[src/rtl/axi_rr_arbiter_if.sv]
// Request and handshake bundle between the per-master request lines, the
// muxed downstream channel handshakes and the round-robin arbiter.
interface axi_rr_arbiter_if #(
    parameter int NUM_MASTERS = 4
);
    localparam int IDX_W = (NUM_MASTERS > 1) ? $clog2(NUM_MASTERS) : 1;

    logic [NUM_MASTERS-1:0] s_awvalid;
    logic [NUM_MASTERS-1:0] s_arvalid;
    logic                   aw_hs;
    logic                   ar_hs;
    logic                   wlast_hs;
    logic                   rlast_hs;

    logic [NUM_MASTERS-1:0] grant;
    logic [IDX_W-1:0]       grant_idx;
    logic                   grant_valid;
    logic                   grant_write;

    // Request/handshake side: masters plus the downstream channel muxes.
    modport master (
        output s_awvalid, s_arvalid, aw_hs, ar_hs, wlast_hs, rlast_hs,
        input  grant, grant_idx, grant_valid, grant_write
    );

    // Arbiter side.
    modport slave (
        input  s_awvalid, s_arvalid, aw_hs, ar_hs, wlast_hs, rlast_hs,
        output grant, grant_idx, grant_valid, grant_write
    );
endinterface

[src/rtl/axi_rr_arbiter.sv]
// N-way round-robin AXI arbiter: picks one master per transaction, chooses
// write or read, and holds the grant until address and last data beat complete.
module axi_rr_arbiter #(
    parameter int NUM_MASTERS = 4,
    parameter bit WRITE_FIRST = 1'b1
) (
    input logic             clk,
    input logic             reset_n,
    axi_rr_arbiter_if.slave bus
);
    localparam int IDX_W = (NUM_MASTERS > 1) ? $clog2(NUM_MASTERS) : 1;

    typedef enum logic [1:0] {
        IDLE,
        WRITE,
        READ
    } state_t;

    state_t                 state;
    logic [IDX_W-1:0]       ptr;
    logic                   aw_done;
    logic                   w_done;
    logic                   ar_done;

    logic [NUM_MASTERS-1:0] grant_r;
    logic [IDX_W-1:0]       grant_idx_r;
    logic                   grant_valid_r;
    logic                   grant_write_r;

    logic [NUM_MASTERS-1:0] req;
    logic                   found;
    logic [IDX_W-1:0]       win_idx;
    logic                   win_write;
    logic [IDX_W-1:0]       next_ptr;
    int                     j;

    logic                   aw_next;
    logic                   w_next;
    logic                   ar_next;

    // NOTE: every signal written here gets a default first so no path leaves
    // it unassigned; that is what keeps this block free of inferred latches.
    always_comb begin
        req       = bus.s_awvalid | bus.s_arvalid;
        found     = 1'b0;
        win_idx   = '0;
        j         = 0;
        for (int k = 0; k < NUM_MASTERS; k++) begin
            j = int'(ptr) + k;
            if (j >= NUM_MASTERS) j = j - NUM_MASTERS;
            if (!found && req[j]) begin
                found   = 1'b1;
                win_idx = IDX_W'(j);
            end
        end
        win_write = bus.s_awvalid[win_idx] &&
                    (!bus.s_arvalid[win_idx] || WRITE_FIRST);
        // Wrap at NUM_MASTERS, not at 2**IDX_W, for non-power-of-two counts.
        next_ptr  = (int'(win_idx) == NUM_MASTERS - 1) ? '0 : win_idx + IDX_W'(1);
    end

    // Completion uses the flags as they will be after this edge, so a
    // handshake arriving on the same cycle as its partner still releases.
    assign aw_next = aw_done | bus.aw_hs;
    assign w_next  = w_done  | bus.wlast_hs;
    assign ar_next = ar_done | bus.ar_hs;

    // NOTE: all state below uses non-blocking assignments so every register
    // sees the pre-edge values of the others, regardless of statement order.
    always_ff @(posedge clk) begin
        if (!reset_n) begin
            state         <= IDLE;
            ptr           <= '0;
            aw_done       <= 1'b0;
            w_done        <= 1'b0;
            ar_done       <= 1'b0;
            grant_r       <= '0;
            grant_idx_r   <= '0;
            grant_valid_r <= 1'b0;
            grant_write_r <= 1'b0;
        end else begin
            case (state)
                IDLE: begin
                    if (found) begin
                        state         <= win_write ? WRITE : READ;
                        ptr           <= next_ptr;
                        aw_done       <= 1'b0;
                        w_done        <= 1'b0;
                        ar_done       <= 1'b0;
                        grant_r       <= NUM_MASTERS'(1) << win_idx;
                        grant_idx_r   <= win_idx;
                        grant_valid_r <= 1'b1;
                        grant_write_r <= win_write;
                    end
                end

                WRITE: begin
                    if (aw_next && w_next) begin
                        state         <= IDLE;
                        aw_done       <= 1'b0;
                        w_done        <= 1'b0;
                        grant_r       <= '0;
                        grant_valid_r <= 1'b0;
                    end else begin
                        aw_done <= aw_next;
                        w_done  <= w_next;
                    end
                end

                READ: begin
                    // rlast before the address handshake is not a completion.
                    if (ar_next && bus.rlast_hs) begin
                        state         <= IDLE;
                        ar_done       <= 1'b0;
                        grant_r       <= '0;
                        grant_valid_r <= 1'b0;
                    end else begin
                        ar_done <= ar_next;
                    end
                end

                default: begin
                    state         <= IDLE;
                    grant_r       <= '0;
                    grant_valid_r <= 1'b0;
                end
            endcase
        end
    end

    assign bus.grant       = grant_r;
    assign bus.grant_idx   = grant_idx_r;
    assign bus.grant_valid = grant_valid_r;
    assign bus.grant_write = grant_write_r;
endmodule

[src/flat_wrapper.sv]
// flat-port wrapper written by rule: the top's interface ports become plain ports
module axi_rr_arbiter_flat 
#(
    parameter int NUM_MASTERS = 4,
    parameter bit WRITE_FIRST = 1'b1
)
  (clk, reset_n, bus_s_awvalid, bus_s_arvalid, bus_aw_hs, bus_ar_hs, bus_wlast_hs, bus_rlast_hs, bus_grant, bus_grant_idx, bus_grant_valid, bus_grant_write);
  axi_rr_arbiter_if #(.NUM_MASTERS(NUM_MASTERS)) bus_i ();
  input logic clk;
  input logic reset_n;
  input wire logic [$bits(bus_i.s_awvalid)-1:0] bus_s_awvalid;
  input wire logic [$bits(bus_i.s_arvalid)-1:0] bus_s_arvalid;
  input wire logic [$bits(bus_i.aw_hs)-1:0] bus_aw_hs;
  input wire logic [$bits(bus_i.ar_hs)-1:0] bus_ar_hs;
  input wire logic [$bits(bus_i.wlast_hs)-1:0] bus_wlast_hs;
  input wire logic [$bits(bus_i.rlast_hs)-1:0] bus_rlast_hs;
  output wire logic [$bits(bus_i.grant)-1:0] bus_grant;
  output wire logic [$bits(bus_i.grant_idx)-1:0] bus_grant_idx;
  output wire logic [$bits(bus_i.grant_valid)-1:0] bus_grant_valid;
  output wire logic [$bits(bus_i.grant_write)-1:0] bus_grant_write;
  assign bus_i.s_awvalid = bus_s_awvalid;
  assign bus_i.s_arvalid = bus_s_arvalid;
  assign bus_i.aw_hs = bus_aw_hs;
  assign bus_i.ar_hs = bus_ar_hs;
  assign bus_i.wlast_hs = bus_wlast_hs;
  assign bus_i.rlast_hs = bus_rlast_hs;
  assign bus_grant = bus_i.grant;
  assign bus_grant_idx = bus_i.grant_idx;
  assign bus_grant_valid = bus_i.grant_valid;
  assign bus_grant_write = bus_i.grant_write;
  axi_rr_arbiter #(.NUM_MASTERS(NUM_MASTERS), .WRITE_FIRST(WRITE_FIRST)) u_core (.clk(clk), .reset_n(reset_n), .bus(bus_i));
endmodule
[config.mk]
export PLATFORM = asap7
export DESIGN_NAME = axi_rr_arbiter_flat
export DESIGN_NICKNAME = d
export VERILOG_FILES = /design/src/rtl/axi_rr_arbiter_if.sv /design/src/rtl/axi_rr_arbiter.sv /design/src/flat_wrapper.sv
export SDC_FILE = /design/constraint.sdc
export NUM_CORES = 1
export LEC_CHECK = 0
export BUFFER_PORTS_ARGS = -buffer_cell BUFx2_ASAP7_75t_R
export CAP_MARGIN = 20
export CORE_MARGIN = 0.75
export CORE_UTILIZATION = 35
export CORNER = TC
export CTS_CLUSTER_DIAMETER = 8
export DETAILED_ROUTE_END_ITERATION = 6
export GPL_ROUTABILITY_DRIVEN = 1
export RECOVER_POWER = 100
export SYNTH_ARGS = -nofsm -noshare
export SYNTH_HDL_FRONTEND = slang
export SYNTH_SLANG_ARGS = --single-unit
export TNS_END_PERCENT = 20
[constraint.sdc]
# times in ps, capacitances in fF
create_clock -name clk -period 380 [get_ports clk]
set_clock_uncertainty 15 [all_clocks]
set_input_delay 19 -clock clk [delete_from_list [all_inputs] [get_ports clk]]
set_output_delay 19 -clock clk [all_outputs]
set_load 10 [all_outputs]
==> metrics.cfg, run 1 <==
[route]
drc_errors=0
vias=948
wl_m4_um=11
routed_via_density=5.30
first_pass_iters=2
drt_iter0_markers=9
wl_m3_um=110
post_drt_wl_per_cell_um=1.26
wl_m2_um=94
ant_nets=0
wl_um=225

[grt]
gr-total-overflow=0
busiest_layer=M3
grtUsagem3=0.108
grt_pass1_vias=954
grt_usage=0.0529
use_m2=0.107
grt_pass1_wl_um=393
grt_max_degree=12
grt_use_m4=0.0159

[critical_path]
cp_max_fo=9
rr_startpoint=u_core.ptr[0]
crit_slowest_cell=DFFHQNx1
cp.required_ps=397
crit_type=reg2reg
crit_path_end=u_core.state[1]
crit_start=u_core.ptr[0]
path_cells=NAND2x1 -> OA222x2 -> AND3x1 -> OA211x2 -> AO31x2 -> AO21x2
cp.arrival_ps=316
reg2regPathDepth=6
r2r-end=u_core.state[1]
worstSetupStartpointType=flop
worstSetupEndpointType=flop
critPathMaxStageDelay_ps=77
r2r_slack_ps=81

[timing]
finalCritPeriodShare=0.788
rsz0062_at_grt=no
slew_violations=0
worstMarginPinSlew_ps=64.0
setup_viol=0
worst_slack_ps=80.7
tns_ps=0
fin_crit_ps=299
max_freq_mhz=3340
hold_viol_final=0
slew_headroom=0.800

[clock_tree]
htreeDepth=1
clockRootBuffer=BUFx2
cts_sinks=15
cts_buffers=3
cts.path.max_buffers=2
clk_pin_slew_ps=28
clk_latency_ps=43
cts_tree=built

[synthesis]
yosysWarnings=1
syn-num-nets=124
ys_seq_elements=15
synth.distinct_cells=27
ys_seq_area_frac=0.336
synth.avg_cell_area_um2=0.118
synth_area_um2=13.0
synth_cells=110

[floorplan]
coreArea_um2=35.9
fp-row-count=22
ios=22
dieArea_um2=57.7
start_util=0.362
die_w_um=7.60
fp.dieH_um=7.60

[finish]
fin_nets=150
drive_above_1_share=0.400
num_antenna_cells=0
syn_to_final_growth_pct=23.5

[outcome]
status=finished clean

[placed_design]
portBuffers=21
gp_congestion=0.485
dp.final_hpwl_um=185
pre_cts_slack_ps=85.0

[power]
combPwrFrac=0.568
ir_worst_vdd_uv=2720
powerDensity_nw_per_um2=16200
p_int_mw=0.146
p_sw_mw=0.114
pwr-share-clk=0.099
leakage_nw=12.8
finalPower_mw=0.260
pwr-share-seq=0.334
swShare=0.438

[hold_path]
hold_path.class=in2reg
worstHoldStart=bus_ar_hs

[run]
maxCapViolCount=0

cell families after synthesis:
family                    after synthesis  synth area share
AOI/OAI and AO/OA                      28             0.255
DFF                                    15             0.336
and+or+nand+nor                        41             0.303
buffers and inverters                  25            0.0929
xor gates and xnor gates                1            0.0123
placed cells by master (no fill, tap or decap):
cell type,Yosys,layout
XNOR2x2,1,1
NAND2x1,8,8
AO31x2,1,1
AOI21x1,2,2
NAND3x2,1,1
AO32x1,2,2
AO21x1,5,5
AND2x4,2,2
OR2x2,4,4
AND3x1,3,3
OA21x2,5,5
AO221x1,2,2
OA222x2,1,1
NOR2x1,8,8
AO21x2,1,1
BUFx2,1,28
OAI21x1,3,3
AOI22x1,1,1
DFFHQNx1,15,15
OA211x2,4,4
OR3x1,6,7
INVx1,22,22
AND2x2,6,6
OAI22x1,1,1
OR4x1,2,2
timing repair:
item,4_1_cts,5_1_grt
setup buffers,0,0
gates resized for setup,0,0
hold endpoints to repair,5,0
hold buffers,3,0
area by class of cell:
class,instances,area (µm²)
fillers,227,19.8
multi-input cells,70,7.42
well taps,44,1.28
repair buffers,24,1.75
inverters,22,0.962
flip-flops and latches,15,4.37
clock buffers,4,0.292
stage by stage:
stage / util / std cells / hold WS [ps] / cell area [µm²]
after global placement: 0.434 / 172 / 46.5 / 15.6
after floorplan: - / 110 / 21.9 / 13.0
after global routing: 0.448 / 179 / 2.29 / 16.1
final: 0.448 / 179 / 4.69 / 16.1
after detailed placement: 0.434 / 172 / 47.3 / 15.6
after CTS: 0.448 / 179 / 4.26 / 16.1
power by group through the flow:
stage,Clock (mW),Combinational [mW],Sequential (mW)
2_1_floorplan,0,0.134,0.0851
3_3_place_gp,0,0.147,0.0889
3_5_place_dp,0,0.148,0.0894
4_1_cts,0.0260,0.149,0.0870
5_1_grt,0.0278,0.155,0.0884
6_report,0.0256,0.148,0.0869
cell usage after synthesis, drive strengths merged:
cell type | count | area share
INV | 22 | 0.074
DFFHQN | 15 | 0.34
AND2 | 8 | 0.063
NAND2 | 8 | 0.054
NOR2 | 8 | 0.054
OR3 | 7 | 0.048
AO21 | 6 | 0.041
OA21 | 5 | 0.039
OA211 | 4 | 0.036
OR2 | 4 | 0.027
AND3 | 3 | 0.020
BUF | 3 | 0.019
OAI21 | 3 | 0.027
AO221 | 2 | 0.022
AO32 | 2 | 0.018
AOI21 | 2 | 0.018
OR4 | 2 | 0.016
AO31 | 1 | 0.018
AOI22 | 1 | 0.011
NAND3 | 1 | 0.022
OA222 | 1 | 0.013
OAI22 | 1 | 0.011
XNOR2 | 1 | 0.012
flip-flops by register name, indices dropped and copies added (netlist names):
register                flops
u_core.ar_done              1
u_core.aw_done              1
u_core.bus.grant            4
u_core.bus.grant_idx        2
u_core.bus.grant_valid      1
u_core.bus.grant_write      1
u_core.ptr                  2
u_core.state                2
u_core.w_done               1
critical path, delay by kind of cell, from the launching register on:
kind,cells,cell delay (ps)
compound gates,4,125
simple gates,2,69
flops,1,77
per-layer routing:
metal  vias to the layer above  share of wire
M5                           0          0.036
M6                           0              0
M7                           -              0
M1                         414              -
M4                          12          0.049
M2                         488           0.42
M3                          34           0.49
worst min-delay path by stage:
stage                                endpoint  slack (ps)  depth (start not counted)
after CTS                      u_core.ar_done           4                          3
final                          u_core.ar_done           5                          3
after global placement    u_core.bus.grant[1]          47                          2
after detailed placement  u_core.bus.grant[1]          47                          2
after global routing           u_core.ar_done           2                          3
after floorplan           u_core.bus.grant[0]          22                          2
No activity file was read; power rests on OpenSTA's default activity.
==> run 2, diff against run 1 <==
- ABC_AREA: unset -> 1
- clock period: 380 -> 307 ps (I/O delays scaled with it)
==> run 2 against run 1 <==
Against the previous run:
- the flow now finishes with violations (negative setup slack)
- setup slack lost 110 ps
- count of clock-buffer cells in the layout is the same
- synthesized area grew 52%
- fmax shrank 9.7%
- register-to-register slack lost 110 ps
- hold slack lost 1.9 ps
- non-clock buffer count grew 32
- sequential power grew 17%
- critical endpoint is now u_core.bus.grant_write
==> metrics.cfg, run 2 <==
[synthesis]
syn-num-nets=188  ; +52%
synth_ff_type=DFFHQNx1
synth_top_area_share=0.221  ; -0.115
yosysWarnings=1  ; unchanged
synth_most_common_cell=INVx1
synth_area_leaders=DFFHQNx1 (22%), OAI21x1 (12%), AOI21x1 (10%), NOR2x1 (8.0%), INVx1 (7.5%)
synth_cells=174  ; +58%
ys_seq_elements=15  ; unchanged
synth_area_um2=19.8  ; +52%
post-synth-top-area-cell=DFFHQNx1
synth.distinct_cells=25  ; -7.4%
synth.avg_cell_area_um2=0.114  ; -4.0%
ys_seq_area_frac=0.221  ; -0.115
yosys-top-cells-count=INVx1 (34), OAI21x1 (21), NOR2x1 (18), AOI21x1 (17), DFFHQNx1 (15)
async_reset_ff_frac=0  ; unchanged

[placed_design]
dp.final_hpwl_um=304  ; +64%
dpl.cell_count=268  ; +56%
place_area_um2=24.4  ; +57%
gp_congestion=0.522  ; +7.5%
portBuffers=21  ; unchanged

[critical_path]
critPathMaxStageDelay_ps=66  ; -12 ps
cp.arrival_ps=351  ; +34 ps
cp_common_cell=OAI21x1
crit_type=reg2reg
crit_buf_inv=2  ; +2
cp.required_ps=326  ; -71 ps
r2r-end=u_core.bus.grant_write
path_cells=BUFx3 -> INVx4 -> OAI21x1 -> NAND2x1 -> NOR2x1 -> OAI21x1 -> NAND2x2 -> NAND3x1 -> AOI21x1 -> OAI21x1 -> AND2x4
cp_max_fo=5  ; -4
worstSetupEndpointType=flop
reg2regPathDepth=11  ; +5
worstSetupStartpointType=flop
crit_slowest_cell=DFFHQNx1
r2r_slack_ps=-24  ; -105 ps
crit_family=simple AND/OR/NAND/NOR gates
rr_startpoint=u_core.ptr[0]

[timing]
max_freq_mhz=3020  ; -9.7%
finalCritPeriodShare=1.08  ; +0.292
slew_violations=0  ; unchanged
whs_ps=2.81  ; -1.87 ps
slew_headroom=0.814  ; +0.0137
rsz0062_at_grt=yes
worstMarginPinSlew_ps=59.6  ; -4.39 ps
fin_crit_ps=331  ; +32.2 ps
worst_slack_ps=-24.5  ; -105 ps
hold_viol_final=0  ; unchanged
setup_viol=13  ; +13

[route]
drc_errors=0  ; unchanged
vias=1475  ; +56%
routed_via_density=5.18  ; -2.3%
post_drt_wl_per_cell_um=1.24  ; -1.7%
ant_nets=0  ; unchanged
drt_iter0_markers=11  ; +2
wl_um=352  ; +56%
first_pass_iters=2  ; unchanged

[power]
ir_worst_vdd_uv=5170  ; +90%
leakage_nw=22.8  ; +79%
powerDensity_nw_per_um2=27200  ; +68%

[floorplan]
dieArea_um2=81.3  ; +41%
coreArea_um2=54.7  ; +52%
fp-row-count=27  ; +23%
ios=22  ; unchanged
start_util=0.361  ; -0.00112
die_w_um=9.02  ; +19%
fp.dieH_um=9.02  ; +19%

[outcome]
violations=negative setup slack
status=complete, but fails checks

[finish]
fill_cells=316  ; +39%
multi_input_area_um2=13.4  ; +80%
final_common_cell=INVx1
stdcell_count=285  ; +59%
mostFrequentLayoutCells=INVx1 (32), BUFx2 (28), BUFx3 (25)
fin_nets=246  ; +64%
num_antenna_cells=0  ; unchanged
largest_register_ffs=4  ; unchanged
drive_above_1_share=0.450  ; +0.0502
syn_to_final_growth_pct=33.4
final_area_um2=26.4  ; +64%
regArea_um2=4.37  ; unchanged

[clock_tree]
cts_buffers=3  ; unchanged
cts.path.max_buffers=2  ; unchanged
cts_sinks=15  ; unchanged
cts_tree=built
clk_latency_ps=45  ; +2 ps
clk_pin_slew_ps=31  ; +3 ps
htreeDepth=1  ; unchanged
clockRootBuffer=BUFx2

[grt]
grt_pass1_wl_um=611  ; +55%
grt_pass1_vias=1404  ; +47%
grt_usage=0.0597  ; +0.00685
gr-total-overflow=0  ; unchanged
grt_max_degree=14  ; +2

[hold_path]
hold_path.class=in2reg
min_to=u_core.state[0]
holdPathStages=5  ; +2
worstHoldStart=bus_s_awvalid[2]

[run]
maxCapViolCount=0  ; unchanged

==> run 2: cell types whose count changed after synthesis, moves of 3 or more <==
cell     change
OR3x1        -3
OR2x2        -4
NOR2x2       +5
NAND3x1      +5
OA21x2       +7
INVx1       +12
OAI21x1     +18
AOI21x1     +15
NAND2x2      +6
NOR2x1      +10
==> run 2: per-layer routing <==
metal  vias up  routed length (µm)  track usage
M1         663                   -            -
M2         756                 153        0.139
M3          45                 164        0.117
M4          11                  26       0.0162
M5           0                   8       0.0175
M6           0                   0            0
M7           -                   0            0
==> run 2: worst max path at each step <==
stage,cells past startpoint,to,start,slack (ps)
after floorplan,11,u_core.bus.grant_write,u_core.ptr[0],-28
final,11,u_core.bus.grant_write,u_core.ptr[0],-24
after detailed placement,10,u_core.bus.grant[1],u_core.ptr[0],-32
after CTS,12,u_core.bus.grant_write,u_core.ptr[0],-30
after global routing,11,u_core.bus.grant_write,u_core.ptr[0],-39
after global placement,10,u_core.bus.grant[1],u_core.ptr[0],-29
==> run 2: logic make-up after synthesis <==
kind of cell | synth area share
AOI/OAI and AO/OA | 0.320
DFF | 0.221
buffers and inverters | 0.109
xor gates and xnor gates | 0.0170
and+or+nand+nor | 0.333
==> run 2: what timing repair did <==
| item | 4_1_cts | 5_1_grt |
|---|---|---|
| endpoints found under the hold margin | 11 | 0 |
| endpoints found under the setup margin | 13 | 13 |
| hold buffers | 4 | 0 |
| setup buffers | 3 | 6 |
| pin swaps | 17 | 20 |
| resized for setup | 4 | 7 |
==> run 2: area by class of cell <==
| type | instances | share of cell area |
|---|---|---|
| inverter | 37 | 0.0669 |
| multi-input combinational | 119 | 0.506 |
| tap | 54 | 0.0597 |
| timing repair buffer | 56 | 0.185 |
| sequential | 15 | 0.166 |
| clock buffer | 4 | 0.0160 |
==> run 2: where the power goes <==
group	internal [mW]	switching (mW)	total, mW
logic	0.244	0.326	0.571
clock network	0.0237	0.0209	0.0446
registers	0.0914	0.0103	0.102
total	0.360	0.357	0.717
==> run 2: through the flow <==
| stage | power, mW | util | setup TNS, ps | worst slack (ps) |
|---|---|---|---|---|
| detailed placement | 0.618 | 0.446 | -264 | -31.6 |
| finish | 0.717 | 0.482 | -230 | -24.5 |
| global placement | 0.618 | 0.446 | -230 | -28.6 |
| global route | 0.749 | 0.482 | -414 | -38.9 |
| floorplan | 0.515 | - | -211 | -28.1 |
| CTS | 0.680 | 0.467 | -216 | -30.5 |
==> run 2: worst min-delay path, stage by stage <==
cell	delay (ps)
BUFx2	21
OAI21x1	9
AOI21x1	10
OAI21x1	15
AOI21x1	8
==> run 3, diff against run 2 <==
- BUFFER_PORTS_ARGS: -buffer_cell BUFx2_ASAP7_75t_R -> -buffer_cell BUFx3_ASAP7_75t_R
==> run 3 against run 2 <==
Against the previous run:
- the flow still finishes with violations (negative setup slack)
- fmax is 0.95% lower
- hold slack better by 2.6 ps
- cell count shrank 1.1%
- critical path depth stayed put
- routed wire length grew 4.3%
- sequential share of layout area up 0.33 points
- cell area fell by 1.9%
- via count down 0.14%
- clock power fell by 25%
- die area stayed put
- critical path type unchanged
==> metrics.cfg, run 3 (same netlist as run 2, synthesis figures left out) <==
[route]
post_drt_wl_per_cell_um=1.30  ; +5.4%
wl_um=367  ; +4.3%
drc_errors=0  ; unchanged
drt_iter0_markers=13  ; +2
first_pass_iters=2  ; unchanged
ant_nets=0  ; unchanged
routed_via_density=5.22  ; +0.93%
vias=1473  ; -0.14%

[timing]
fin_crit_ps=335  ; +3.19 ps
worst_slack_ps=-27.7  ; -3.19 ps
whs_ps=5.39  ; +2.58 ps
slew_violations=0  ; unchanged
tns_ps=-227  ; +2.92 ps
max_freq_mhz=2990  ; -0.95%
finalCritPeriodShare=1.09  ; +0.0104
setup_viol=11  ; -2
worstMarginPinSlew_ps=58.9  ; -0.685 ps
rsz0062_at_grt=yes
slew_headroom=0.816  ; +0.00214
hold_viol_final=0  ; unchanged

[critical_path]
crit_slowest_cell=DFFHQNx1
critPathMaxStageDelay_ps=59  ; -7 ps
worstSetupStartpointType=flop
path_cells=BUFx6f -> BUFx6f -> OAI21x1 -> NAND2x1 -> NOR2x1 -> OAI21x1 -> NOR3x1 -> OAI21x1 -> AOI21x1 -> OAI21x1 -> AND2x4
crit_type=reg2reg
cp.arrival_ps=353  ; +2 ps
cp.required_ps=325  ; about the same
cp_common_cell=OAI21x1
worstSetupEndpointType=flop
cp_max_fo=9  ; +4

[floorplan]
dieArea_um2=81.3  ; unchanged
coreArea_um2=54.7  ; unchanged
fp-row-count=27  ; unchanged
ios=22  ; unchanged
die_w_um=9.02  ; unchanged
fp.dieH_um=9.02  ; unchanged
start_util=0.361  ; unchanged

[grt]
grt_max_degree=10  ; -4
grt_usage=0.0636  ; +0.00385
grt_pass1_wl_um=637  ; +4.3%
gr-total-overflow=0  ; unchanged
grt_pass1_vias=1447  ; +3.1%

[clock_tree]
cts_sinks=15  ; unchanged
clockRootBuffer=BUFx2
clk_pin_slew_ps=31  ; about the same
cts_tree=built
clk_latency_ps=45  ; about the same
cts.path.max_buffers=2  ; unchanged
htreeDepth=1  ; unchanged
cts_buffers=3  ; unchanged

[power]
leakage_nw=22.1  ; -3.2%
powerDensity_nw_per_um2=25500  ; -6.1%
ir_worst_vdd_uv=4650  ; -10%

[finish]
fill_cells=320  ; +1.3%
largest_register_ffs=4  ; unchanged
num_antenna_cells=0  ; unchanged
syn_to_final_growth_pct=30.8
fin_nets=243  ; -1.2%
drive_above_1_share=0.425  ; -0.0248
mostFrequentLayoutCells=INVx1 (34), BUFx3 (32), OAI21x1 (21)
final_common_cell=INVx1
stdcell_count=282  ; -1.1%

[placed_design]
dp.final_hpwl_um=321  ; +5.5%
pre_cts_slack_ps=-30.2  ; +1.41 ps
gp_congestion=0.551  ; +5.6%
dpl.cell_count=268  ; unchanged
portBuffers=21  ; unchanged

[outcome]
violations=negative setup slack
status=complete, but fails checks

[run]
maxCapViolCount=0  ; unchanged

[hold_path]
hold_path.class=in2reg

[run 3: cell types whose count changed in the layout (fill, tap and decap cells not counted)]
| cell | change |
|---|---|
| BUFx10 | -1 |
| INVx4 | -1 |
| BUFx6f | -2 |
| INVx3 | +1 |
| NOR2x2 | -2 |
| INVx2 | -2 |
| NOR2x1 | +2 |
| BUFx4f | +1 |
| INVx1 | +2 |
| BUFx3 | +7 |
| BUFx2 | -8 |
[run 3: critical path: cells and delay by family (launching register included)]
kind                   cells  cell delay [ps]
AND/OR/NAND/NOR            4               84
flip-flops                 1               59
AO/OA/AOI/OAI              5              116
buffers and inverters      2               46
[run 3: area by class of cell]
class	count	area, µm²	area share
tap	54	1.57	0.0609
timing repair buffer	53	4.67	0.180
multi-input combinational	119	13.2	0.512
inverter	37	1.72	0.0665
sequential	15	4.37	0.169
clock buffer	4	0.292	0.0113
[run 3: per-layer routing]
layer  up-vias  track usage  routed length, µm
M5           0       0.0175                  6
M2         762        0.144                151
M7           -            0                  0
M4           8       0.0167                 29
M3          46        0.129                180
M6           0            0                  0
M1         657            -                  -
[run 3: metrics by stage]
stage / instance area, µm² / total power [mW] / utilization
detailed placement: 24.8 / 0.631 / 0.454
CTS: 25.9 / 0.667 / 0.473
floorplan: 19.8 / 0.515 / -
global placement: 24.8 / 0.629 / 0.454
global route: 25.9 / 0.691 / 0.473
finish: 25.9 / 0.660 / 0.473
[run 3: worst paths after layout]
check                  start                      to  slack [ps]  depth (start not counted)
max            u_core.ptr[0]  u_core.bus.grant_write         -28                         11
max reg2reg    u_core.ptr[0]  u_core.bus.grant_write         -28                         11
min                bus_aw_hs          u_core.aw_done           5                          5
min reg2reg  u_core.state[0]         u_core.state[0]          59                          2
[run 3: power breakdown]
part	internal, mW	switching, mW	leakage (nW)	total, mW
clock network	0.0133	0.0202	0.273	0.0335
registers	0.0914	0.00938	3.37	0.101
logic	0.211	0.316	18.4	0.526
total	0.315	0.345	22.1	0.660
[run 3: repair_timing]
action / CTS / global route
setup buffers: 1 / 1
gates resized for setup: 0 / 1
endpoints found under the setup margin: 11 / 13
hold buffers: 8 / 0
pin swaps: 2 / 4
endpoints found under the hold margin: 11 / 0
